The PDK used here is ASAP7 with modified .lib files: the timing, capacitance and power values were changed, while the .lef, .gds and wire RC files are unchanged. All results below are for the modified .lib, and differ from what the original PDK gives.

[src/rtl/clock_pkg.sv]
// Shared types, constants and wrap helpers for the clock_alarm core.
package clock_pkg;

    localparam logic [2:0] KEY_S1 = 3'd1;
    localparam logic [2:0] KEY_S2 = 3'd2;
    localparam logic [2:0] KEY_S3 = 3'd3;
    localparam logic [2:0] KEY_S4 = 3'd4;

    typedef enum logic [1:0] {
        ST_RUN,
        ST_SET_TIME,
        ST_SET_ALARM
    } state_e;

    typedef enum logic [1:0] {
        FLD_SEC,
        FLD_MIN,
        FLD_HOUR
    } field_e;

    localparam logic [2:0] LED_IDLE  = 3'b111;
    localparam logic [2:0] LED_SEC   = 3'b110;
    localparam logic [2:0] LED_MIN   = 3'b101;
    localparam logic [2:0] LED_HOUR  = 3'b011;
    localparam logic [2:0] LED_BLINK = 3'b000;

    localparam logic [5:0] MAX_MS = 6'd59;
    localparam logic [4:0] MAX_HR = 5'd23;

    localparam int DATA_W   = 21;
    localparam int SEC_LSB  = 0;
    localparam int MIN_LSB  = 7;
    localparam int HOUR_LSB = 14;

    function automatic logic [5:0] ms_inc(input logic [5:0] v);
        return (v >= MAX_MS) ? 6'd0 : v + 6'd1;
    endfunction

    function automatic logic [5:0] ms_dec(input logic [5:0] v);
        return (v == 6'd0) ? MAX_MS : v - 6'd1;
    endfunction

    function automatic logic [4:0] hr_inc(input logic [4:0] v);
        return (v >= MAX_HR) ? 5'd0 : v + 5'd1;
    endfunction

    function automatic logic [4:0] hr_dec(input logic [4:0] v);
        return (v == 5'd0) ? MAX_HR : v - 5'd1;
    endfunction

    function automatic logic [2:0] field_led(input field_e f);
        case (f)
            FLD_SEC: return LED_SEC;
            FLD_MIN: return LED_MIN;
            default: return LED_HOUR;
        endcase
    endfunction

endpackage

[src/rtl/clock_alarm_tick_div.sv]
// Seconds prescaler: one-cycle tick every TICK_DIV clocks, count held at 0 by hold_i.
module tick_div #(
    parameter int TICK_DIV = 50_000_000
) (
    input  logic clk_i,
    input  logic rst_i,
    input  logic hold_i,
    output logic tick_o
);

    localparam int W = (TICK_DIV > 1) ? $clog2(TICK_DIV) : 1;
    localparam logic [W-1:0] LAST = W'(TICK_DIV - 1);

    logic [W-1:0] cnt_q, cnt_d;

    assign tick_o = !hold_i && (cnt_q == LAST);

    always_comb begin
        cnt_d = cnt_q + W'(1);
        if (hold_i || tick_o) begin
            cnt_d = '0;
        end
    end

    always_ff @(posedge clk_i) begin
        if (rst_i) begin
            cnt_q <= '0;
        end else begin
            cnt_q <= cnt_d;
        end
    end

endmodule

[src/rtl/clock_alarm.sv]
// 24-hour time-of-day core with settable alarm, snooze and 12/24h display.
module clock_alarm
    import clock_pkg::*;
#(
    parameter int TICK_DIV   = 50_000_000,
    parameter int RING_SEC   = 60,
    parameter int SNOOZE_MIN = 5
) (
    input  logic              clk,
    input  logic              rst,
    input  logic [2:0]        key_val,
    input  logic              mode_12h,
    output logic [DATA_W-1:0] data,
    output logic [2:0]        led,
    output logic              pm,
    output logic              alarm_en,
    output logic              ring
);

    state_e     state_q, state_d;
    field_e     field_q, field_d;
    logic [5:0] sec_q, sec_d, min_q, min_d;
    logic [4:0] hour_q, hour_d;
    logic [5:0] al_min_q, al_min_d;
    logic [4:0] al_hour_q, al_hour_d;
    logic       en_q, en_d, ring_q, ring_d;
    logic [7:0] ring_cnt_q, ring_cnt_d;
    logic       snz_q, snz_d;
    logic [5:0] snz_min_q, snz_min_d;
    logic [4:0] snz_hour_q, snz_hour_d;

    logic       tick, hold;
    logic [5:0] t_sec, t_min, tgt_min;
    logic [4:0] t_hour, tgt_hour;
    logic       hit_alarm, hit_snz, match, ringing;

    assign hold = (state_q == ST_SET_TIME);

    tick_div #(
        .TICK_DIV(TICK_DIV)
    ) u_tick (
        .clk_i (clk),
        .rst_i (rst),
        .hold_i(hold),
        .tick_o(tick)
    );

    // time as it will be after this edge's tick
    always_comb begin
        t_sec  = sec_q;
        t_min  = min_q;
        t_hour = hour_q;
        if (tick) begin
            t_sec = ms_inc(sec_q);
            if (sec_q == MAX_MS) begin
                t_min = ms_inc(min_q);
                if (min_q == MAX_MS) begin
                    t_hour = hr_inc(hour_q);
                end
            end
        end
    end

    always_comb begin
        tgt_hour = t_hour;
        tgt_min  = t_min + 6'(SNOOZE_MIN);
        if (t_min >= 6'(60 - SNOOZE_MIN)) begin
            tgt_min  = t_min - 6'(60 - SNOOZE_MIN);
            tgt_hour = hr_inc(t_hour);
        end
    end

    assign hit_alarm = (t_min == al_min_q) && (t_hour == al_hour_q);
    assign hit_snz   = snz_q && (t_min == snz_min_q) && (t_hour == snz_hour_q);
    assign match     = tick && (t_sec == 6'd0) && en_q
                       && (state_q != ST_SET_TIME) && (hit_alarm || hit_snz);
    assign ringing   = ring_q || match;

    always_comb begin
        state_d    = state_q;
        field_d    = field_q;
        sec_d      = t_sec;
        min_d      = t_min;
        hour_d     = t_hour;
        al_min_d   = al_min_q;
        al_hour_d  = al_hour_q;
        en_d       = en_q;
        ring_d     = ring_q;
        ring_cnt_d = ring_cnt_q;
        snz_d      = snz_q;
        snz_min_d  = snz_min_q;
        snz_hour_d = snz_hour_q;

        if (match) begin
            ring_d     = 1'b1;
            ring_cnt_d = 8'(RING_SEC);
            if (hit_snz) begin
                snz_d = 1'b0;
            end
        end else if (tick && ring_q) begin
            ring_cnt_d = ring_cnt_q - 8'd1;
            if (ring_cnt_q <= 8'd1) begin
                ring_d = 1'b0;
            end
        end

        case (state_q)
            ST_RUN: begin
                if (ringing && key_val == KEY_S1) begin
                    ring_d     = 1'b0;
                    snz_d      = 1'b1;
                    snz_min_d  = tgt_min;
                    snz_hour_d = tgt_hour;
                end else if (ringing && key_val == KEY_S4) begin
                    ring_d = 1'b0;
                    snz_d  = 1'b0;
                end else begin
                    case (key_val)
                        KEY_S1: begin
                            en_d = !en_q;
                            if (en_q) begin
                                ring_d = 1'b0;
                                snz_d  = 1'b0;
                            end
                        end
                        KEY_S2: begin
                            state_d = ST_SET_TIME;
                            field_d = FLD_SEC;
                        end
                        KEY_S3: begin
                            state_d = ST_SET_ALARM;
                            field_d = FLD_MIN;
                        end
                        default: ;
                    endcase
                end
            end
            ST_SET_TIME: begin
                case (key_val)
                    KEY_S2: begin
                        case (field_q)
                            FLD_SEC: field_d = FLD_MIN;
                            FLD_MIN: field_d = FLD_HOUR;
                            default: field_d = FLD_SEC;
                        endcase
                    end
                    KEY_S3: begin
                        case (field_q)
                            FLD_SEC: sec_d  = ms_inc(sec_q);
                            FLD_MIN: min_d  = ms_inc(min_q);
                            default: hour_d = hr_inc(hour_q);
                        endcase
                    end
                    KEY_S1: begin
                        case (field_q)
                            FLD_SEC: sec_d  = ms_dec(sec_q);
                            FLD_MIN: min_d  = ms_dec(min_q);
                            default: hour_d = hr_dec(hour_q);
                        endcase
                    end
                    KEY_S4: state_d = ST_RUN;
                    default: ;
                endcase
            end
            ST_SET_ALARM: begin
                case (key_val)
                    KEY_S2: field_d = (field_q == FLD_MIN) ? FLD_HOUR : FLD_MIN;
                    KEY_S3: begin
                        if (field_q == FLD_MIN) al_min_d = ms_inc(al_min_q);
                        else al_hour_d = hr_inc(al_hour_q);
                    end
                    KEY_S1: begin
                        if (field_q == FLD_MIN) al_min_d = ms_dec(al_min_q);
                        else al_hour_d = hr_dec(al_hour_q);
                    end
                    KEY_S4: state_d = ST_RUN;
                    default: ;
                endcase
            end
            default: state_d = ST_RUN;
        endcase
    end

    always_ff @(posedge clk) begin
        if (rst) begin
            state_q    <= ST_RUN;
            field_q    <= FLD_SEC;
            sec_q      <= '0;
            min_q      <= '0;
            hour_q     <= '0;
            al_min_q   <= '0;
            al_hour_q  <= '0;
            en_q       <= 1'b0;
            ring_q     <= 1'b0;
            ring_cnt_q <= '0;
            snz_q      <= 1'b0;
            snz_min_q  <= '0;
            snz_hour_q <= '0;
        end else begin
            state_q    <= state_d;
            field_q    <= field_d;
            sec_q      <= sec_d;
            min_q      <= min_d;
            hour_q     <= hour_d;
            al_min_q   <= al_min_d;
            al_hour_q  <= al_hour_d;
            en_q       <= en_d;
            ring_q     <= ring_d;
            ring_cnt_q <= ring_cnt_d;
            snz_q      <= snz_d;
            snz_min_q  <= snz_min_d;
            snz_hour_q <= snz_hour_d;
        end
    end

    logic [5:0] disp_sec, disp_min;
    logic [4:0] disp_hour, shown_hour;

    always_comb begin
        disp_sec  = sec_q;
        disp_min  = min_q;
        disp_hour = hour_q;
        if (state_q == ST_SET_ALARM) begin
            disp_sec  = 6'd0;
            disp_min  = al_min_q;
            disp_hour = al_hour_q;
        end
        pm         = (disp_hour >= 5'd12);
        shown_hour = disp_hour;
        if (mode_12h) begin
            if (disp_hour == 5'd0) shown_hour = 5'd12;
            else if (disp_hour > 5'd12) shown_hour = disp_hour - 5'd12;
        end
        data = '0;
        data[SEC_LSB +: 6]  = disp_sec;
        data[MIN_LSB +: 6]  = disp_min;
        data[HOUR_LSB +: 5] = shown_hour;
    end

    // ringing blinks all LEDs with the seconds, over any field indication
    always_comb begin
        case (state_q)
            ST_RUN:  led = LED_IDLE;
            default: led = field_led(field_q);
        endcase
        if (ring_q) begin
            led = sec_q[0] ? LED_IDLE : LED_BLINK;
        end
    end

    assign alarm_en = en_q;
    assign ring     = ring_q;

endmodule

[config.mk]
export PLATFORM = asap7
export DESIGN_NAME = clock_alarm
export DESIGN_NICKNAME = d
export VERILOG_FILES = /design/src/rtl/clock_pkg.sv /design/src/rtl/clock_alarm_tick_div.sv /design/src/rtl/clock_alarm.sv
export SDC_FILE = /design/constraint.sdc
export NUM_CORES = 1
export LEC_CHECK = 0
export BC_NLDM_LIB_FILES = /design/modified/asap7sc7p5t_AO_RVT_FF_nldm_211120.lib /design/modified/asap7sc7p5t_INVBUF_RVT_FF_nldm_220122.lib /design/modified/asap7sc7p5t_OA_RVT_FF_nldm_211120.lib /design/modified/asap7sc7p5t_SIMPLE_RVT_FF_nldm_211120.lib /design/modified/asap7sc7p5t_SEQ_RVT_FF_nldm_220123.lib
export BUFFER_PORTS_ARGS = -buffer_cell BUFx2_ASAP7_75t_R
export CORE_AREA = 0.5 0.5 18.9 14.5
export CORNER = BC
export CTS_BUF_LIST = BUFx4_ASAP7_75t_R BUFx8_ASAP7_75t_R
export DETAILED_ROUTE_END_ITERATION = 12
export DIE_AREA = 0 0 19.4 15
export HOLD_SLACK_MARGIN = 15.0
export PLACE_DENSITY = 0.73
export SLEW_MARGIN = 10
export SYNTH_ARGS = -nofsm -noshare
export SYNTH_HDL_FRONTEND = slang
export SYNTH_SLANG_ARGS = --single-unit
export TNS_END_PERCENT = 100
[constraint.sdc]
# times in ps, capacitances in fF
create_clock -name clk -period 386 [get_ports clk]
set_clock_uncertainty 10 [all_clocks]
set_input_delay 96.5 -clock clk [delete_from_list [all_inputs] [get_ports clk]]
set_output_delay 96.5 -clock clk [all_outputs]
set_load 2 [all_outputs]
[asap7_excerpts/config.mk]
# Excerpt of asap7/config.mk
# The design's config.mk overrides what is set with ?=.
export DONT_USE_CELLS          = *x1p*_ASAP7* *xp*_ASAP7*
export DONT_USE_CELLS          += SDF* ICG*
export PLACE_DENSITY ?= 0.60
export MIN_ROUTING_LAYER       ?= M2
export MIN_CLK_ROUTING_LAYER   ?= M4
export MAX_ROUTING_LAYER       ?= M7
[asap7_excerpts/tech.lef]
# Excerpt of asap7/lef/asap7_tech_1x_201209.lef
LAYER M2
  TYPE ROUTING ;
  DIRECTION HORIZONTAL ;
  WIDTH 0.018 ;
  PITCH 0.045 0.036 ;
END M2
LAYER M3
  TYPE ROUTING ;
  DIRECTION VERTICAL ;
  PITCH 0.036 ;
  WIDTH 0.018 ;
END M3
LAYER M4
  TYPE ROUTING ;
  DIRECTION HORIZONTAL ;
  PITCH 0.048 ;
  WIDTH 0.024 ;
END M4
LAYER M5
  TYPE ROUTING ;
  DIRECTION VERTICAL ;
  PITCH 0.048 ;
  WIDTH 0.024 ;
END M5
LAYER M6
  TYPE ROUTING ;
  DIRECTION HORIZONTAL ;
  PITCH 0.064 ;
  WIDTH 0.032 ;
END M6
LAYER M7
  TYPE ROUTING ;
  DIRECTION VERTICAL ;
  PITCH 0.064 ;
  WIDTH 0.032 ;
  TYPE ROUTING ;
  DIRECTION VERTICAL ;
END M7
# Excerpt of asap7/lef/asap7sc7p5t_28_R_1x_220121a.lef
SITE asap7sc7p5t
  CLASS CORE ;
  SIZE 0.054 BY 0.270 ;
END asap7sc7p5t
[asap7_excerpts/setRC.tcl]
# Excerpt of asap7/setRC.tcl
# Resistance in kohm and capacitance in fF, per um of wire. Final timing uses extracted values instead.
set_layer_rc -layer M2 -resistance 4.62311E-02 -capacitance 1.84542E-01
set_layer_rc -layer M3 -resistance 3.63251E-02 -capacitance 1.53955E-01
set_layer_rc -layer M4 -resistance 2.03083E-02 -capacitance 1.89434E-01
set_layer_rc -layer M5 -resistance 1.93005E-02 -capacitance 1.71593E-01
set_layer_rc -layer M6 -resistance 1.18619E-02 -capacitance 1.76146E-01
set_layer_rc -layer M7 -resistance 1.25311E-02 -capacitance 1.47030E-01
set_wire_rc -signal -resistance 3.23151E-02 -capacitance 1.73323E-01
set_wire_rc -clock -resistance 5.13971E-02 -capacitance 1.44549E-01
[asap7_excerpts/modified/cells.lib]
/* modified .lib: these are not the original PDK's values */
/* An excerpt, not the whole library; the values are the modified ones that the flow read. Cells:
   for some kinds of gate, the type with the most total area after synthesis of run 1. It also
   covers part of the worst setup path after synthesis of run 1. Delay tables are given for some
   arcs of that path, cut to the rows and columns near its slews and loads. The other tables are
   samples, cut to their first index points. Units and nominal conditions, the same in each file,
   are given once. Everything else is left out. */
/* /design/modified/asap7sc7p5t_AO_RVT_FF_nldm_211120.lib (modified) */
library (asap7sc7p5t_AO_RVT_FF_nldm_211120) {
  delay_model : table_lookup;
  capacitive_load_unit (1,ff);
  leakage_power_unit : "1pW";
  time_unit : "1ps";
  voltage_unit : "1V";
  nom_voltage : 0.77;
  lu_table_template (delay_template_7x7_x1) {
    variable_1 : input_net_transition;
    variable_2 : total_output_net_capacitance;
  }
  cell (AO21x1_ASAP7_75t_R) {
    area : 0.08748;
    leakage_power () {
      value : 95.1375;
    }
    pin (Y) {
      direction : output;
      function : "(A1 * A2) + (B)";
      timing () {
        related_pin : "A1";
        timing_sense : positive_unate;
        timing_type : combinational;
        cell_rise (delay_template_7x7_x1) {
          index_1 ("5, 10");
          index_2 ("0.72, 1.44");
          values ( \
            "7.62941, 9.03687", \
            "8.17265, 9.58241" \
          );
        }
      }
    }
    pin (A1) {
      direction : input;
      capacitance : 0.886611;
      rise_capacitance : 0.886611;
      fall_capacitance : 0.874584;
    }
    pin (A2) {
      direction : input;
      capacitance : 0.906867;
      rise_capacitance : 0.906867;
      fall_capacitance : 0.906621;
    }
    pin (B) {
      direction : input;
      capacitance : 0.907282;
      rise_capacitance : 0.89635;
      fall_capacitance : 0.907282;
    }
  }
}
/* /design/modified/asap7sc7p5t_INVBUF_RVT_FF_nldm_220122.lib (modified) */
library (asap7sc7p5t_INVBUF_RVT_FF_nldm_211120) {
  lu_table_template (delay_template_7x7_x1) {
    variable_1 : input_net_transition;
    variable_2 : total_output_net_capacitance;
  }
  cell (BUFx2_ASAP7_75t_R) {
    area : 0.0729;
    leakage_power () {
      value : 182.655;
    }
    pin (Y) {
      direction : output;
      function : "A";
    }
    pin (A) {
      direction : input;
      capacitance : 0.600124;
      rise_capacitance : 0.600124;
      fall_capacitance : 0.599774;
    }
  }
  cell (BUFx3_ASAP7_75t_R) {
    area : 0.08748;
    pin (Y) {
      direction : output;
      function : "A";
      timing () {
        related_pin : "A";
        timing_sense : positive_unate;
        timing_type : combinational;
        cell_fall (delay_template_7x7_x1) {
          index_1 ("5, 10");
          index_2 ("5.76, 11.52");
          values ( \
            "9.90126, 12.7799", \
            "10.8662, 13.746" \
          );
        }
      }
    }
    pin (A) {
      direction : input;
      capacitance : 0.721254;
      rise_capacitance : 0.721101;
      fall_capacitance : 0.721254;
    }
  }
  cell (INVx1_ASAP7_75t_R) {
    area : 0.04374;
    leakage_power () {
      value : 54.4691;
    }
    pin (Y) {
      direction : output;
      function : "!A";
      timing () {
        related_pin : "A";
        timing_sense : negative_unate;
        timing_type : combinational;
        cell_rise (delay_template_7x7_x1) {
          index_1 ("5, 10, 20");
          index_2 ("0.72, 1.44");
          values ( \
            "4.06697, 5.61338", \
            "5.22433, 6.9302", \
            "6.86221, 9.12813" \
          );
        }
      }
    }
    pin (A) {
      direction : input;
      capacitance : 0.888831;
      rise_capacitance : 0.888781;
      fall_capacitance : 0.888831;
    }
  }
}
/* /design/modified/asap7sc7p5t_OA_RVT_FF_nldm_211120.lib (modified) */
library (asap7sc7p5t_OA_RVT_FF_nldm_211120) {
  lu_table_template (delay_template_7x7_x1) {
    variable_1 : input_net_transition;
    variable_2 : total_output_net_capacitance;
  }
  cell (OA21x2_ASAP7_75t_R) {
    area : 0.10206;
    leakage_power () {
      value : 249.809;
    }
    pin (Y) {
      direction : output;
      function : "(A1 * B) + (A2 * B)";
      timing () {
        related_pin : "A1";
        timing_sense : positive_unate;
        timing_type : combinational;
        cell_rise (delay_template_7x7_x1) {
          index_1 ("5, 10, 20");
          index_2 ("1.44, 2.88, 5.76");
          values ( \
            "9.46806, 11, 13.624", \
            "10.3528, 11.885, 14.507", \
            "12.049, 13.5655, 16.1821" \
          );
        }
      }
    }
    pin (A1) {
      direction : input;
      capacitance : 0.884251;
      rise_capacitance : 0.872472;
      fall_capacitance : 0.884251;
    }
    pin (A2) {
      direction : input;
      capacitance : 0.927341;
      rise_capacitance : 0.927341;
      fall_capacitance : 0.927242;
    }
    pin (B) {
      direction : input;
      capacitance : 0.909939;
      rise_capacitance : 0.909939;
      fall_capacitance : 0.89983;
    }
  }
}
/* /design/modified/asap7sc7p5t_SIMPLE_RVT_FF_nldm_211120.lib (modified) */
library (asap7sc7p5t_SIMPLE_RVT_FF_nldm_250407) {
  lu_table_template (delay_template_7x7) {
    variable_1 : input_net_transition;
    variable_2 : total_output_net_capacitance;
  }
  power_lut_template (power_template_7x7) {
    variable_1 : input_transition_time;
    variable_2 : total_output_net_capacitance;
  }
  cell (AND3x1_ASAP7_75t_R) {
    area : 0.08748;
    cell_leakage_power : 129.609;
    leakage_power () {
      value : 129.609;
    }
    pin (Y) {
      direction : output;
      function : "(A * B * C)";
      internal_power () {
        related_pin : "C";
        rise_power (power_template_7x7) {
          index_1 ("5, 10, 20");
          index_2 ("0.72, 1.44");
          values ( \
            "0.293321, 0.301287", \
            "0.284672, 0.292552", \
            "0.276647, 0.281802" \
          );
        }
      }
    }
    pin (A) {
      direction : input;
      capacitance : 0.993049;
      rise_capacitance : 0.991681;
      fall_capacitance : 0.993049;
    }
    pin (B) {
      direction : input;
      capacitance : 0.930919;
      rise_capacitance : 0.930919;
      fall_capacitance : 0.91394;
    }
    pin (C) {
      direction : input;
      capacitance : 0.981034;
      rise_capacitance : 0.981034;
      fall_capacitance : 0.962887;
    }
  }
  cell (AND3x2_ASAP7_75t_R) {
    area : 0.10206;
    pin (Y) {
      direction : output;
      function : "(A * B * C)";
      timing () {
        related_pin : "C";
        timing_sense : positive_unate;
        timing_type : combinational;
        cell_rise (delay_template_7x7) {
          index_1 ("10, 20");
          index_2 ("1.44, 2.88");
          values ( \
            "17.8919, 20.3216", \
            "18.9523, 21.3833" \
          );
        }
      }
    }
    pin (A) {
      direction : input;
      capacitance : 0.994272;
      rise_capacitance : 0.992963;
      fall_capacitance : 0.994272;
    }
    pin (B) {
      direction : input;
      capacitance : 0.930749;
      rise_capacitance : 0.930749;
      fall_capacitance : 0.914052;
    }
    pin (C) {
      direction : input;
      capacitance : 0.981187;
      rise_capacitance : 0.981187;
      fall_capacitance : 0.963188;
    }
  }
  cell (MAJx2_ASAP7_75t_R) {
    area : 0.13122;
    cell_leakage_power : 187.984;
    leakage_power () {
      value : 187.984;
    }
    pin (Y) {
      direction : output;
      function : "(A * B) + (A * C) + (B * C)";
      timing () {
        related_pin : "A";
        timing_sense : positive_unate;
        timing_type : combinational;
        cell_rise (delay_template_7x7) {
          index_1 ("5, 10");
          index_2 ("1.44, 2.88, 5.76");
          values ( \
            "15.7411, 18.1764, 22.3426", \
            "17.1091, 19.5407, 23.6967" \
          );
        }
      }
    }
    pin (A) {
      direction : input;
      capacitance : 0.699694;
      rise_capacitance : 0.699694;
      fall_capacitance : 0.69937;
    }
    pin (B) {
      direction : input;
      capacitance : 1.32574;
      rise_capacitance : 1.31403;
      fall_capacitance : 1.32574;
    }
    pin (C) {
      direction : input;
      capacitance : 1.14168;
      rise_capacitance : 1.13898;
      fall_capacitance : 1.14168;
    }
  }
  cell (NAND2x1_ASAP7_75t_R) {
    area : 0.08748;
    cell_leakage_power : 84.7064;
    leakage_power () {
      value : 84.7064;
    }
    pin (Y) {
      direction : output;
      function : "(!A) + (!B)";
      timing () {
        related_pin : "B";
        timing_sense : negative_unate;
        timing_type : combinational;
        cell_rise (delay_template_7x7) {
          index_1 ("5, 10");
          index_2 ("0.72, 1.44, 2.88");
          values ( \
            "6.72798, 8.97706, 13.2594", \
            "8.42818, 10.7097, 15.0014" \
          );
        }
      }
      internal_power () {
        related_pin : "B";
        rise_power (power_template_7x7) {
          index_1 ("5, 10");
          index_2 ("0.72, 1.44");
          values ( \
            "0.152805, 0.167066", \
            "0.139367, 0.15174" \
          );
        }
      }
    }
    pin (A) {
      direction : input;
      capacitance : 1.24083;
      rise_capacitance : 1.24083;
      fall_capacitance : 1.20211;
    }
    pin (B) {
      direction : input;
      capacitance : 1.24263;
      rise_capacitance : 1.24078;
      fall_capacitance : 1.24263;
    }
  }
  cell (NOR2x1_ASAP7_75t_R) {
    area : 0.08748;
    cell_leakage_power : 78.4427;
    leakage_power () {
      value : 78.4427;
    }
    pin (Y) {
      direction : output;
      function : "(!A * !B)";
      timing () {
        related_pin : "A";
        timing_sense : negative_unate;
        timing_type : combinational;
        cell_rise (delay_template_7x7) {
          index_1 ("5, 10, 20");
          index_2 ("0.72, 1.44, 2.88");
          values ( \
            "5.35426, 6.84497, 9.76061", \
            "6.316, 7.85429, 10.7845", \
            "7.55503, 9.38909, 12.645" \
          );
        }
      }
    }
    pin (A) {
      direction : input;
      capacitance : 1.52522;
      rise_capacitance : 1.47385;
      fall_capacitance : 1.52522;
    }
    pin (B) {
      direction : input;
      capacitance : 1.54587;
      rise_capacitance : 1.54587;
      fall_capacitance : 1.54312;
    }
  }
  cell (OR2x2_ASAP7_75t_R) {
    area : 0.08748;
    pin (Y) {
      direction : output;
      function : "(A) + (B)";
      timing () {
        related_pin : "B";
        timing_sense : positive_unate;
        timing_type : combinational;
        cell_fall (delay_template_7x7) {
          index_1 ("10, 20, 40");
          index_2 ("1.44, 2.88");
          values ( \
            "14.8812, 16.9405", \
            "17.4257, 19.4736", \
            "21.2989, 23.4214" \
          );
        }
      }
    }
    pin (A) {
      direction : input;
      capacitance : 0.746355;
      rise_capacitance : 0.729964;
      fall_capacitance : 0.746355;
    }
    pin (B) {
      direction : input;
      capacitance : 0.743655;
      rise_capacitance : 0.743655;
      fall_capacitance : 0.742912;
    }
  }
  cell (OR3x1_ASAP7_75t_R) {
    area : 0.08748;
    cell_leakage_power : 153.622;
    leakage_power () {
      value : 153.622;
    }
    pin (Y) {
      direction : output;
      function : "(A) + (B) + (C)";
    }
    pin (A) {
      direction : input;
      capacitance : 0.849804;
      rise_capacitance : 0.849804;
      fall_capacitance : 0.848207;
    }
    pin (B) {
      direction : input;
      capacitance : 0.797143;
      rise_capacitance : 0.781898;
      fall_capacitance : 0.797143;
    }
    pin (C) {
      direction : input;
      capacitance : 0.840148;
      rise_capacitance : 0.823112;
      fall_capacitance : 0.840148;
    }
  }
  cell (OR3x2_ASAP7_75t_R) {
    area : 0.10206;
    pin (Y) {
      direction : output;
      function : "(A) + (B) + (C)";
      timing () {
        related_pin : "C";
        timing_sense : positive_unate;
        timing_type : combinational;
        cell_fall (delay_template_7x7) {
          index_1 ("10, 20");
          index_2 ("1.44, 2.88, 5.76, 11.52");
          values ( \
            "21.2719, 23.7234, 27.6836, 34.3473", \
            "22.6993, 25.1476, 29.1136, 35.7692" \
          );
        }
      }
    }
    pin (A) {
      direction : input;
      capacitance : 0.850942;
      rise_capacitance : 0.850942;
      fall_capacitance : 0.849597;
    }
    pin (B) {
      direction : input;
      capacitance : 0.797074;
      rise_capacitance : 0.78168;
      fall_capacitance : 0.797074;
    }
    pin (C) {
      direction : input;
      capacitance : 0.83643;
      rise_capacitance : 0.819478;
      fall_capacitance : 0.83643;
    }
  }
  cell (OR5x1_ASAP7_75t_R) {
    area : 0.11664;
    pin (Y) {
      direction : output;
      function : "(A) + (B) + (C) + (D) + (E)";
      timing () {
        related_pin : "B";
        timing_sense : positive_unate;
        timing_type : combinational;
        cell_fall (delay_template_7x7) {
          index_1 ("20, 40, 80");
          index_2 ("0.72, 1.44, 2.88");
          values ( \
            "25.7423, 28.4076, 32.7251", \
            "29.1468, 31.8487, 36.2012", \
            "34.3905, 37.1393, 41.6133" \
          );
        }
      }
    }
    pin (A) {
      direction : input;
      capacitance : 0.737542;
      rise_capacitance : 0.737542;
      fall_capacitance : 0.735067;
    }
    pin (B) {
      direction : input;
      capacitance : 0.679221;
      rise_capacitance : 0.664409;
      fall_capacitance : 0.679221;
    }
    pin (C) {
      direction : input;
      capacitance : 0.676616;
      rise_capacitance : 0.661085;
      fall_capacitance : 0.676616;
    }
    pin (D) {
      direction : input;
      capacitance : 0.677144;
      rise_capacitance : 0.660407;
      fall_capacitance : 0.677144;
    }
    pin (E) {
      direction : input;
      capacitance : 0.730144;
      rise_capacitance : 0.71234;
      fall_capacitance : 0.730144;
    }
  }
  cell (TIELOx1_ASAP7_75t_R) {
    area : 0.04374;
    cell_leakage_power : 3.58992;
    leakage_power () {
      value : 3.58992;
    }
    pin (L) {
      direction : output;
      function : "0";
    }
  }
  cell (XNOR2x2_ASAP7_75t_R) {
    area : 0.16038;
    cell_leakage_power : 260.877;
    leakage_power () {
      value : 260.877;
    }
    pin (Y) {
      direction : output;
      function : "(A * B) + (!A * !B)";
      timing () {
        related_pin : "A";
        timing_sense : non_unate;
        timing_type : combinational;
        cell_rise (delay_template_7x7) {
          index_1 ("5, 10, 20");
          index_2 ("1.44, 2.88");
          values ( \
            "18.0397, 20.0123", \
            "19.0449, 21.0222", \
            "20.8042, 22.779" \
          );
        }
      }
    }
    pin (A) {
      direction : input;
      capacitance : 1.65583;
      rise_capacitance : 1.64602;
      fall_capacitance : 1.65583;
    }
    pin (B) {
      direction : input;
      capacitance : 1.55194;
      rise_capacitance : 1.55194;
      fall_capacitance : 1.40487;
    }
  }
}
/* /design/modified/asap7sc7p5t_SEQ_RVT_FF_nldm_220123.lib (modified) */
library (asap7sc7p5t_SEQ_RVT_FF_nldm_220123) {
  lu_table_template (delay_template_7x7) {
    variable_1 : input_net_transition;
    variable_2 : total_output_net_capacitance;
  }
  power_lut_template (passive_power_template_7x1) {
    variable_1 : input_transition_time;
  }
  cell (DFFHQNx1_ASAP7_75t_R) {
    area : 0.2916;
    leakage_power () {
      value : 206.456;
    }
    pin (QN) {
      direction : output;
      function : "IQN";
      timing () {
        related_pin : "CLK";
        timing_sense : non_unate;
        timing_type : rising_edge;
        cell_fall (delay_template_7x7) {
          index_1 ("5, 10, 20");
          index_2 ("1.44, 2.88, 5.76");
          values ( \
            "32.568, 37.8246, 45.8872", \
            "33.9586, 39.2165, 47.2781", \
            "36.4301, 41.6825, 49.7468" \
          );
        }
      }
    }
    pin (CLK) {
      direction : input;
      capacitance : 0.668173;
      rise_capacitance : 0.662335;
      fall_capacitance : 0.668173;
      internal_power () {
        when : "(!D * !QN)";
        fall_power (passive_power_template_7x1) {
          index_1 ("5, 10");
          values ( \
            "0.70074, 0.695084" \
          );
        }
      }
    }
    pin (D) {
      direction : input;
      capacitance : 0.795328;
      rise_capacitance : 0.795328;
      fall_capacitance : 0.792648;
    }
    ff (IQN,IQNN) {
      clocked_on : "CLK";
      next_state : "!D";
    }
  }
}
Results with the modified .lib:
# Word-level counts from Yosys, hierarchy flattened
# Index checks and enable logic that the tools add are counted.
# op_classes
n_bitwise	2
n_reduce_logical	38
n_eq_ne	25
mux	77
add_sub_neg	16
order_cmp	10
# ops
operator	n
$mux 6	22
$mux 5	18
$pmux 6 s2	3
$add 26x1->26 const B	1
$eq 26x26->1 const B	1
$ge 6x6->1 const B	4
$logic_not 6->1	4
$pmux 5 s2	2
$add 6x1->6 const B	3
$sub 6x1->6 const B	3
$mux 2	8
$pmux 2 s2	4
$reduce_and 4->1	4
$add 5x1->5 const B	3
$ge 5x5->1 const B	3
$logic_not 5->1	3
$mux 1	15
$eq 6x6->1	2
$eq 6x6->1 const B	2
$ne 2x2->1 const B	6
$logic_and 1x1->1	11
$eq 5x5->1	2
$sub 5x1->5 const B	2
$mux 3	3
25 further kinds	39
# word_totals
output_inout_bits	27
inputBits	6
ff_bits	80
wordCells	183

# Longest topological paths before layout
# Gate-level depths: netlist of run 1.
# depth
word_depth	15
ltp_mapped	15
ltp_nobuf	10

# By module
# From an unflattened synthesis of run 1, not the netlist that was laid out.
# unflattened
hier_cells	859
area_unflattened_um2	101.812
# by_module_without_submodules
module	instances	seq_area_each_um2	area_per_inst_um2	cells_per_inst
clock_alarm	1	15.746	79.796	707
tick_div	1	7.582	22.016	152

# Least setup slack after synthesis of run 1
# No wires, ideal clock.
# synth_path
path_kind	register to register
from	register u_tick.cnt_q[1]
to	register u_tick.cnt_q[23]
t_required_ps	362.3
arrival_time_ps	298.5
synth_period_minus_slack_ps	322.2
path_stages_with_launch	12
setup_ps	13.7
setup_slack_ps	63.8
path_buffers	1
path_cell_list	DFFHQNx1 > OR5x1 > BUFx3 > OR4x2 > OR5x2 > OR3x2 > OR2x6 > OR4x2 > OR3x2 > OR2x2 > NAND2x1 > AND3x2
# synth_between
elab_chain_cells	4
word_cells_on_any_way	5
classes_between	add/sub (1); eq/ne (1); reduce/logical (3)
# synth_lines
item	line	source
start: declaration	clock_alarm_tick_div.sv:14	logic [W-1:0] cnt_q, cnt_d;
start signal: assignment	clock_alarm_tick_div.sv:29	cnt_q <= cnt_d;
parallel branches: the longest is 4 deep, another holds $add 26x1->26	n/a	
# Several ways; the timed one is not identified.
# A chain may end at the register's enable or synchronous reset.

# Worst setup path in the final report of run 1
# layout_path
from	register u_tick.cnt_q[1]
to	register snz_hour_q[4]
# layout_between
elab_chain_cells	11
word_cells_on_any_way	26
classes_between	add/sub (1); order compare (2); eq/ne (5); mux (5); reduce/logical (13)
# layout_lines
item	line	source
$eq 26x26->1 *	clock_alarm_tick_div.sv:16	assign tick_o = !hold_i && (cnt_q == LAST);
$logic_and 1x1->1 *	clock_alarm_tick_div.sv:16	
parallel branches: the longest is 9 deep, another holds $add 5x1->5	n/a	
end signal: assignment	clock_alarm.sv:212	snz_hour_q <= snz_hour_d;
end: declaration	clock_alarm.sv:30	logic [4:0] snz_hour_q, snz_hour_d;
# Every way passes the cells marked *.

# Use of the excerpt's cells after synthesis of run 1
# synth_cell_usage
cell_type	n	area_um2
DFFHQNx1	80	23.328
AND3x1	88	7.698
NAND2x1	76	6.648
BUFx2	90	6.561
AO21x1	73	6.386
OR3x1	64	5.599
OA21x2	53	5.409
INVx1	72	3.149
NOR2x1	36	3.149
XNOR2x2	19	3.047
OR2x2	18	1.575
OR5x1	11	1.283
OR3x2	2	0.204
MAJx2	1	0.131
AND3x2	1	0.102
BUFx3	1	0.087
TIELOx1	1	0.044
other types (28)	304	37.952
total	990	112.353

# Worst setup path after synthesis of run 1, arc by arc
# No wires, ideal clock.
# synth_launch
path_kind	register to register
launch_clk_at_ps	0.0
# synth_path_arcs
cell_type	arc	edges	in_slew_ps	load_cap_fF	cell_delay_ps	out_arrival_ps
DFFHQNx1	CLK->QN	rise->fall	0.0	4.66	41.4	41.4
OR5x1	B->Y	fall->fall	30.1	0.72	27.5	68.9
BUFx3	A->Y	fall->fall	9.7	7.75	11.8	80.7
OR4x2	D->Y	fall->fall	9.6	4.42	32.3	113.0
OR5x2	D->Y	fall->fall	16.8	4.94	40.3	153.3
OR3x2	C->Y	fall->fall	19.7	3.60	26.1	179.4
OR2x6	B->Y	fall->fall	13.2	4.68	18.1	197.5
OR4x2	D->Y	fall->fall	8.7	5.32	33.5	231.1
OR3x2	C->Y	fall->fall	18.7	2.90	25.0	256.1
OR2x2	B->Y	fall->fall	11.9	2.16	16.4	272.4
NAND2x1	B->Y	fall->rise	8.4	0.98	8.7	281.1
AND3x2	C->Y	rise->rise	14.8	0.80	17.3	298.5
# synth_path_end
arrival_time_ps	298.5
t_required_ps	362.3
setup_slack_ps	63.8

Results with the modified .lib:
==> results of run 1 <==
## synth_stat cells, drive strengths merged (17+ instances only)
cell type / instances / share of area (%)
NOR2: 36 / 2.8
AND4: 17 / 1.5
NAND2: 76 / 5.9
DFFHQN: 80 / 21
OA21: 53 / 4.8
BUF: 93 / 6.2
XNOR2: 19 / 2.7
AND5: 24 / 2.5
INV: 72 / 2.8
AOI21: 27 / 2.8
OR3: 66 / 5.2
OR4: 20 / 1.8
OA211: 31 / 3.2
AO21: 73 / 5.7
AND3: 89 / 6.9
AND2: 59 / 4.6
OR2: 19 / 1.6
OAI21: 23 / 2.4
## worst reg2reg max path, stage by stage, from the launching register on
cell and delay [ps]:
DFFHQNx1 46, OR5x1 48, NOR2x1 22, AND4x1 42
BUFx3 16, AND2x2 20, AO221x1 16, AND5x1 25
AND5x1 37, OA31x2 31, BUFx6f 19, NOR3x1 13
AO31x2 12
## worst min path at each step
stage	endpoint	slack [ps]	cells past startpoint
after floorplan	snz_hour_q[0]	28	2
after global placement	snz_hour_q[0]	30	2
after detailed placement	snz_hour_q[0]	29	2
after CTS	snz_hour_q[0]	30	2
after global routing	snz_hour_q[0]	33	2
final	snz_hour_q[0]	30	2
## state kept, by name, indices dropped and copies added, names as in the netlist, 2 cells and up
signal and count:
al_hour_q 5, al_min_q 6, field_q 2, hour_q 5
min_q 6, ring_cnt_q 8, sec_q 6, snz_hour_q 5
snz_min_q 6, state_q 2, u_tick.cnt_q 26
## metrics by stage
stage,power [uW],utilization [%],cells
2_1_floorplan,403,-,993
3_3_place_gp,416,45.5,1078
3_5_place_dp,416,45.5,1078
4_1_cts,612,46.2,1094
5_1_grt,624,46.2,1094
6_report,610,46.2,1094
## layer usage
layer  global-route usage [%]  up-vias  share of wire [%]
M1                          -     3551                  -
M2                       29.9     5176                 38
M3                       20.3      851                 43
M4                       4.52       55                 16
M5                       2.01        4                1.7
M6                          0        0               0.11
M7                          0        -                  0
## logic make-up after synthesis
logic type               Yosys count  share of synthesized area (%)
AO/OA/AOI/OAI                    268                           27.9
AND/OR/NAND/NOR                  442                           37.5
buffers and inverters            165                           8.95
adder cells (fa/ha/maj)            1                          0.117
other                              1                         0.0389
XOR/XNOR                          33                           4.71
flip-flops                        80                           20.8
## power breakdown
part           internal (uW)  total (uW)  switching, uW
clock                   50.1         202            152
combinational           28.8        97.6           68.6
sequential               304         310           5.15
## cell type report
class                           count  area [um^2]
Clock buffer                       11         1.12
Clock inverter                      5        0.700
Fill cell                        1260          136
Inverter                           72         3.15
Multi-Input combinational cell    744         78.9
Sequential cell                    80         23.3
Tap cell                          102         2.97
Tie cell                            4        0.175
Timing Repair Buffer               76         6.42
==> flow_summary.json, run 1 <==
{
  "status": "finished clean",
  "final_net_count": 993,
  "wl_per_cell_um": 2.57,
  "hold_start": "snz_hour_q[0]",
  "core_um2": 253,
  "numCtsBuffers": 9,
  "ys_types": 45,
  "grt_max_degree": 37,
  "ys.warnings.count": 1,
  "stdcell_area_um2": 117,
  "cp_slowest_cell": "OR5x1",
  "ant_nets": 0,
  "htree_num_levels": 3,
  "rsz0062_at_grt": "false",
  "powerDensity_mw_per_mm2": 5220,
  "tritoncts": "built",
  "initial_core_util_pct": 44.4,
  "peakVddDrop_uv": 1830,
  "rr_startpoint": "u_tick.cnt_q[1]",
  "setup_tns_ps": 0,
  "place.port_buffers": 28,
  "tightest_slew_ps": 118,
  "slew_headroom_pct": 63.2,
  "dr_wl_m3_um": 1220,
  "cp_num_buf_inv": 2,
  "grt_pass1_wl_um": 4320,
  "critPathRequiredTime_ps": 404,
  "start_kind": "flop",
  "worstPathCellList": "OR5x1, NOR2x1, AND4x1, BUFx3, AND2x2, AO221x1, AND5x1, AND5x1, OA31x2, BUFx6f, NOR3x1, AO31x2",
  "period_needed_ps": 358,
  "syn_area_um2": 112,
  "hold_viol": 0,
  "drt-total-wl_um": 2810,
  "clk_pin_slew_worst_paths_ps": 15,
  "die_area_um2": 291,
  "numClockSinks": 80,
  "num_antenna_cells": 0,
  "crit_path_end_kind": "flop",
  "gp_congestion": 0.685,
  "async_flop_share_pct": 0,
  "drt_first_pass_iters": 4,
  "drt_iter0_markers": 283,
  "cts-root-buf": "BUFx4",
  "layout_setup_ws_ps": 27.7,
  "synthCells": 990,
  "row_count": 51,
  "die_x_um": 19.4,
  "routed-via-count": 9637,
  "drive_gt1_share_pct": 31.6,
  "critPathTopFamily": "simple AND/OR/NAND/NOR gates",
  "drv_slew": 0,
  "reg2reg_slack_ps": 28,
  "syn_avg_cell_area_um2": 0.113,
  "clock_latency_ps": 32,
  "leakage_uw": 0.144,
  "ys.flop_type": "DFFHQNx1",
  "fmax_mhz": 2790,
  "period_share_pct": 92.8,
  "whs_ps": 30.3,
  "clockBufferDepth": 2,
  "endpoint": "snz_hour_q[4]",
  "grt_use_total_pct": 11.6,
  "crit_type": "reg2reg",
  "crit_top_cell": "AND5x1",
  "cp_max_fo": 14,
  "cts_resized": 0,
  "timing.rr.end": "snz_hour_q[4]",
  "critPathMaxStageDelay_ps": 48,
  "overflow": 0,
  "grt_pass1_vias": 8231,
  "postCtsSetupBuffers": 0,
  "mostFrequentLayoutCell": "AND3x1",
  "ios": 33,
  "place_hpwl_um": 2150,
  "wirelength_m2_um": 1080,
  "ctsHoldBuffers": 0,
  "pre_cts_ws_ps": 37.6,
  "drt_drc_violations_left": 0,
  "wl_m4_um": 459,
  "via_per_inst": 8.81,
  "setup_viol_count_final": 0,
  "ys_seq_elements": 80,
  "holdCritPathClass": "reg2reg",
  "area_growth_syn_to_layout_pct": 3.95,
  "yosysSeqAreaShare_pct": 20.8,
  "die_y_um": 15,
  "placed_cell_area_um2": 115,
  "layout_common_cells": "AND3x1, DFFHQNx1, NAND2x1",
  "crit_path_start": "u_tick.cnt_q[1]",
  "arrival_ps": 376,
  "reg2reg_depth": 12,
  "cp_num_cells": 12,
  "maxCapViolations": 0
}
No activity file was read; power rests on OpenSTA's default activity.
==> run 2: changes to the inputs <==
--- a/config.mk
+++ b/config.mk
@@ -7,13 +7,13 @@
 export LEC_CHECK = 0
 export BC_NLDM_LIB_FILES = /design/modified/asap7sc7p5t_AO_RVT_FF_nldm_211120.lib /design/modified/asap7sc7p5t_INVBUF_RVT_FF_nldm_220122.lib /design/modified/asap7sc7p5t_OA_RVT_FF_nldm_211120.lib /design/modified/asap7sc7p5t_SIMPLE_RVT_FF_nldm_211120.lib /design/modified/asap7sc7p5t_SEQ_RVT_FF_nldm_220123.lib
 export BUFFER_PORTS_ARGS = -buffer_cell BUFx2_ASAP7_75t_R
-export CORE_AREA = 0.5 0.5 18.9 14.5
+export CORE_AREA = 0.5 0.5 21.3 16.4
 export CORNER = BC
 export CTS_BUF_LIST = BUFx4_ASAP7_75t_R BUFx8_ASAP7_75t_R
 export DETAILED_ROUTE_END_ITERATION = 12
-export DIE_AREA = 0 0 19.4 15
+export DIE_AREA = 0 0 21.8 16.9
 export HOLD_SLACK_MARGIN = 15.0
-export PLACE_DENSITY = 0.73
+export PLACE_DENSITY = 0.62
 export SLEW_MARGIN = 10
 export SYNTH_ARGS = -nofsm -noshare
 export SYNTH_HDL_FRONTEND = slang
Results with the modified .lib:
==> flow_summary.json, run 2 (synthesized netlist as in run 1, its figures left out) <==
{
  "status": "finished clean",
  "setup_viol_count_final": 0,
  "largest_register_ffs": 26,
  "whs_ps": 30.9,
  "grt_pass1_vias": 8107,
  "p_clk_share_pct": 34.7,
  "tritoncts": "built",
  "critPathMaxStageDelay_ps": 50,
  "holdCritPathClass": "reg2reg",
  "tightest_slew_ps": 94.1,
  "grt_use_total_pct": 9.62,
  "clock_latency_ps": 33,
  "grt_max_degree": 37,
  "drt-total-wl_um": 2980,
  "num_antenna_cells": 0,
  "overflow": 0,
  "htree_num_levels": 3,
  "switching_share_pct": 38.0,
  "layout_common_cells": "AND3x1, DFFHQNx1, NAND2x1",
  "gp_congestion": 0.638,
  "setup_tns_ps": 0,
  "critPathRequiredTime_ps": 405,
  "worstPathCellList": "OR5x1, OR5x1, OR3x1, NAND3x1, AND5x1, AND5x1, OA31x2, NOR3x1, AO31x2",
  "reg.largest.list": "u_tick.cnt_q (26), ring_cnt_q (8)",
  "cp_slowest_cell": "OR5x1",
  "leakage_uw": 0.144,
  "place.port_buffers": 28,
  "regMostFlops": "u_tick.cnt_q",
  "layout_setup_ws_ps": 18.3,
  "final_net_count": 997,
  "arrival_ps": 386,
  "clockBufferDepth": 2,
  "slew_headroom_pct": 70.6,
  "crit_type": "reg2reg",
  "area_growth_syn_to_layout_pct": 4.57,
  "cp_max_fo": 20,
  "postCtsSetupBuffers": 0,
  "hold_viol": 0,
  "drive_gt1_share_pct": 31.8,
  "die_x_um": 21.8,
  "cts_resized": 0,
  "drt_iter0_markers": 255,
  "fmax_mhz": 2720,
  "mostFrequentLayoutCell": "AND3x1",
  "routed-via-count": 9550,
  "cts-root-buf": "BUFx4",
  "pre_cts_ws_ps": 24.3,
  "grt_pass1_wl_um": 4460,
  "rsz0062_at_grt": "false",
  "via_per_inst": 8.59,
  "ios": 33,
  "maxCapViolations": 0,
  "row_count": 58,
  "initial_core_util_pct": 34.6,
  "drt_first_pass_iters": 4,
  "core_um2": 325,
  "ant_nets": 0,
  "crit_path_end_kind": "flop",
  "seqPwrFrac_pct": 49.8,
  "die_y_um": 16.9,
  "cell_internal_pwr_uw": 385,
  "die_area_um2": 368,
  "peakVddDrop_uv": 2120,
  "comb_power_share_pct": 15.5,
  "numClockSinks": 80,
  "power.switching_uw": 237,
  "period_share_pct": 95.3,
  "period_needed_ps": 368,
  "wl_per_cell_um": 2.68,
  "start_kind": "flop",
  "powerDensity_mw_per_mm2": 5300,
  "place_hpwl_um": 2270,
  "drt_drc_violations_left": 0,
  "drv_slew": 0,
  "clk_pin_slew_worst_paths_ps": 15,
  "numCtsBuffers": 9,
  "ctsHoldBuffers": 0
}
run 2: area by class of cell:
cell class / instances / area (um^2)
clock inverters: 6 / 0.846
tie cells: 4 / 0.175
fillers: 1581 / 207
well taps: 116 / 3.38
multi-input cells: 744 / 78.9
flip-flops and latches: 80 / 23.3
inverters: 72 / 3.15
clock buffers: 10 / 1.09
repair buffers: 80 / 6.59
run 2: worst paths after layout:
check	from	end	slack, ps	depth (start not counted)
setup / recovery	u_tick.cnt_q[1]	snz_hour_q[0]	18	9
hold / removal	snz_hour_q[0]	snz_hour_q[0]	31	2
setup reg to reg	u_tick.cnt_q[1]	snz_hour_q[0]	18	9
hold reg to reg	snz_hour_q[0]	snz_hour_q[0]	31	2
run 2: metal layers:
| metal | vias to the layer above | global-route usage, % | routed length (um) | part of all wire (%) |
|---|---|---|---|---|
| M6 | 0 | 0 | 3 | 0.10 |
| M4 | 48 | 3.78 | 437 | 15 |
| M7 | - | 0 | 0 | 0 |
| M5 | 8 | 1.36 | 29 | 0.97 |
| M1 | 3559 | - | - | - |
| M3 | 743 | 16.5 | 1270 | 43 |
| M2 | 5192 | 25.5 | 1240 | 42 |
run 2: metrics by stage:
stage / power (uW) / cells / util (%) / area, um^2
detailed placement: 416 / 1096 / 35.6 / 116
global placement: 416 / 1096 / 35.6 / 116
CTS: 625 / 1112 / 36.2 / 117
floorplan: 403 / 993 / - / 112
global route: 637 / 1112 / 36.2 / 117
finish: 622 / 1112 / 36.2 / 117
run 2: critical path: cells and delay by family (launching register included):
family	cells	cell delay, ps
compound gates	2	43
flops	1	46
simple gates	7	239
run 2: power groups by stage:
stage	logic, uW	clock network [uW]	registers, uW
after global routing	100	227	310
after detailed placement	96.0	0	320
after floorplan	85.2	0	318
after global placement	95.7	0	320
after CTS	96.2	219	310
final	96.6	216	310
==> run 3: changes to the inputs <==
--- a/config.mk
+++ b/config.mk
@@ -7,13 +7,15 @@
 export LEC_CHECK = 0
 export BC_NLDM_LIB_FILES = /design/modified/asap7sc7p5t_AO_RVT_FF_nldm_211120.lib /design/modified/asap7sc7p5t_INVBUF_RVT_FF_nldm_220122.lib /design/modified/asap7sc7p5t_OA_RVT_FF_nldm_211120.lib /design/modified/asap7sc7p5t_SIMPLE_RVT_FF_nldm_211120.lib /design/modified/asap7sc7p5t_SEQ_RVT_FF_nldm_220123.lib
 export BUFFER_PORTS_ARGS = -buffer_cell BUFx2_ASAP7_75t_R
+export CELL_PAD_IN_SITES_DETAIL_PLACEMENT = 1
+export CELL_PAD_IN_SITES_GLOBAL_PLACEMENT = 2
 export CORE_AREA = 0.5 0.5 21.3 16.4
 export CORNER = BC
 export CTS_BUF_LIST = BUFx4_ASAP7_75t_R BUFx8_ASAP7_75t_R
 export DETAILED_ROUTE_END_ITERATION = 12
 export DIE_AREA = 0 0 21.8 16.9
 export HOLD_SLACK_MARGIN = 15.0
-export PLACE_DENSITY = 0.62
+export PLACE_DENSITY = 0.83
 export SLEW_MARGIN = 10
 export SYNTH_ARGS = -nofsm -noshare
 export SYNTH_HDL_FRONTEND = slang
Results with the modified .lib:
==> flow_summary.json, run 3 (synthesized netlist as in run 1, its figures left out) <==
{
  "critPathRequiredTime_ps": 399,
  "maxCapViolations": 0,
  "clockBufferDepth": 2,
  "p_clk_share_pct": 32.2,
  "die_y_um": 16.9,
  "gp_congestion": 0.622,
  "ctsHoldBuffers": 0,
  "initial_core_util_pct": 34.6,
  "fin_total_pwr_uw": 601,
  "layout_common_cells": "AND3x1, DFFHQNx1, NAND2x1",
  "power.switching_uw": 219,
  "setup_viol_count_final": 0,
  "wirelength_m2_um": 1430,
  "period_needed_ps": 371,
  "rsz0062_at_grt": "false",
  "reg2reg_slack_ps": 15,
  "min_to": "snz_hour_q[0]",
  "via_per_inst": 8.68,
  "hold_viol": 0,
  "rr_startpoint": "u_tick.cnt_q[1]",
  "slew_headroom_pct": 50.5,
  "drv_slew": 0,
  "setup_tns_ps": 0,
  "final_net_count": 992,
  "wl_per_cell_um": 2.87,
  "largest_register_ffs": 26,
  "place_hpwl_um": 2430,
  "period_share_pct": 96.0,
  "row_count": 58,
  "wl_m4_um": 353,
  "topRoutingLayerUsed": "M6",
  "drt_drc_violations_left": 0,
  "core_um2": 325,
  "clock_latency_ps": 31,
  "die_x_um": 21.8,
  "seqCellArea_um2": 23.3,
  "reg.largest.list": "u_tick.cnt_q (26), ring_cnt_q (8)",
  "holdCritPathClass": "reg2reg",
  "seqPwrFrac_pct": 51.4,
  "drt_iter0_markers": 223,
  "dr_wl_m3_um": 1350,
  "layout.cells.non_filler": 1107,
  "cts_resized": 0,
  "clk_pin_slew_worst_paths_ps": 16,
  "htree_num_levels": 3,
  "num_antenna_cells": 0,
  "leakage_uw": 0.144,
  "place.port_buffers": 28,
  "status": "finished clean",
  "overflow": 0,
  "tightest_slew_ps": 158,
  "drive_gt1_share_pct": 31.5,
  "mostFrequentLayoutCell": "AND3x1",
  "crit_type": "reg2reg",
  "arrival_ps": 384,
  "whs_ps": 30.1,
  "cp_max_fo": 12,
  "routed-via-count": 9613,
  "drt_first_pass_iters": 4,
  "cts-root-buf": "BUFx4",
  "start_kind": "flop",
  "comb_power_share_pct": 16.5,
  "fmax_mhz": 2700,
  "tritoncts": "built",
  "cell_internal_pwr_uw": 381,
  "grt_use_total_pct": 10.3,
  "die_area_um2": 368,
  "grt_max_degree": 38,
  "ant_nets": 0,
  "grt_pass1_vias": 8375,
  "holdPathStages": 2,
  "numCtsBuffers": 9,
  "timing.rr.end": "snz_min_q[4]",
  "multi_input_area_um2": 78.9,
  "numClockSinks": 80,
  "postCtsSetupBuffers": 0,
  "hold_start": "snz_hour_q[0]",
  "peakVddDrop_uv": 1860,
  "place_inst": 1091,
  "ios": 33,
  "powerDensity_mw_per_mm2": 5140,
  "switching_share_pct": 36.5,
  "drt-total-wl_um": 3170,
  "area_growth_syn_to_layout_pct": 4.01,
  "grt_pass1_wl_um": 4740,
  "reg2reg_depth": 11,
  "crit_path_end_kind": "flop",
  "nFillCells": 1945,
  "regMostFlops": "u_tick.cnt_q"
}
run 3: cell count changes in the layout (fill, tap and decap cells not counted), sizes merged:
cell / change
BUF: -4
CKINVDC: -1
run 3: per-layer routing:
| layer | vias up | global-route usage, % |
|---|---|---|
| M4 | 34 | 2.57 |
| M7 | - | 0 |
| M6 | 0 | 0.564 |
| M1 | 3549 | - |
| M2 | 5410 | 28.2 |
| M5 | 2 | 1.45 |
| M3 | 618 | 18.0 |
run 3: stage by stage:
stage	setup WS (ps)	util (%)	area (um^2)
after detailed placement	21.1	35.5	115
after global placement	29.0	35.5	115
after global routing	11.3	36.0	117
after CTS	23.8	36.0	117
after floorplan	63.8	-	112
final	15.5	36.0	117
run 3: worst max-delay path: stages, from the launching register on:
cell,delay [ps]
DFFHQNx1,47
OR5x1,48
OR2x2,26
OR5x1,46
OR3x1,40
AOI22x1,10
AND5x1,27
AND4x1,26
OA31x2,27
BUFx6f,15
AND2x2,14
OA21x2,9
run 3: cell type report:
cell class | count | share of cell area, %
Sequential cell | 80 | 20.0
Clock buffer | 11 | 0.961
Clock inverter | 5 | 0.337
Tie cell | 4 | 0.150
Inverter | 72 | 2.69
Timing Repair Buffer | 75 | 5.46
Tap cell | 116 | 2.89
Multi-Input combinational cell | 744 | 67.5
run 3: power by group through the flow:
stage	combinational [uW]	sequential [uW]	clock, uW
after floorplan	85.2	318	0
after global placement	98.2	319	0
after detailed placement	98.3	319	0
after CTS	98.6	309	198
after global routing	103	309	207
final	99.0	309	193
run 3: how the worst max path moves through the flow:
stage | start | end
finish | u_tick.cnt_q[1] | snz_min_q[4]
global route | u_tick.cnt_q[1] | snz_min_q[4]
CTS | u_tick.cnt_q[1] | snz_min_q[4]
detailed placement | u_tick.cnt_q[1] | snz_min_q[4]
global placement | u_tick.cnt_q[1] | snz_min_q[4]
floorplan | u_tick.cnt_q[1] | u_tick.cnt_q[23]
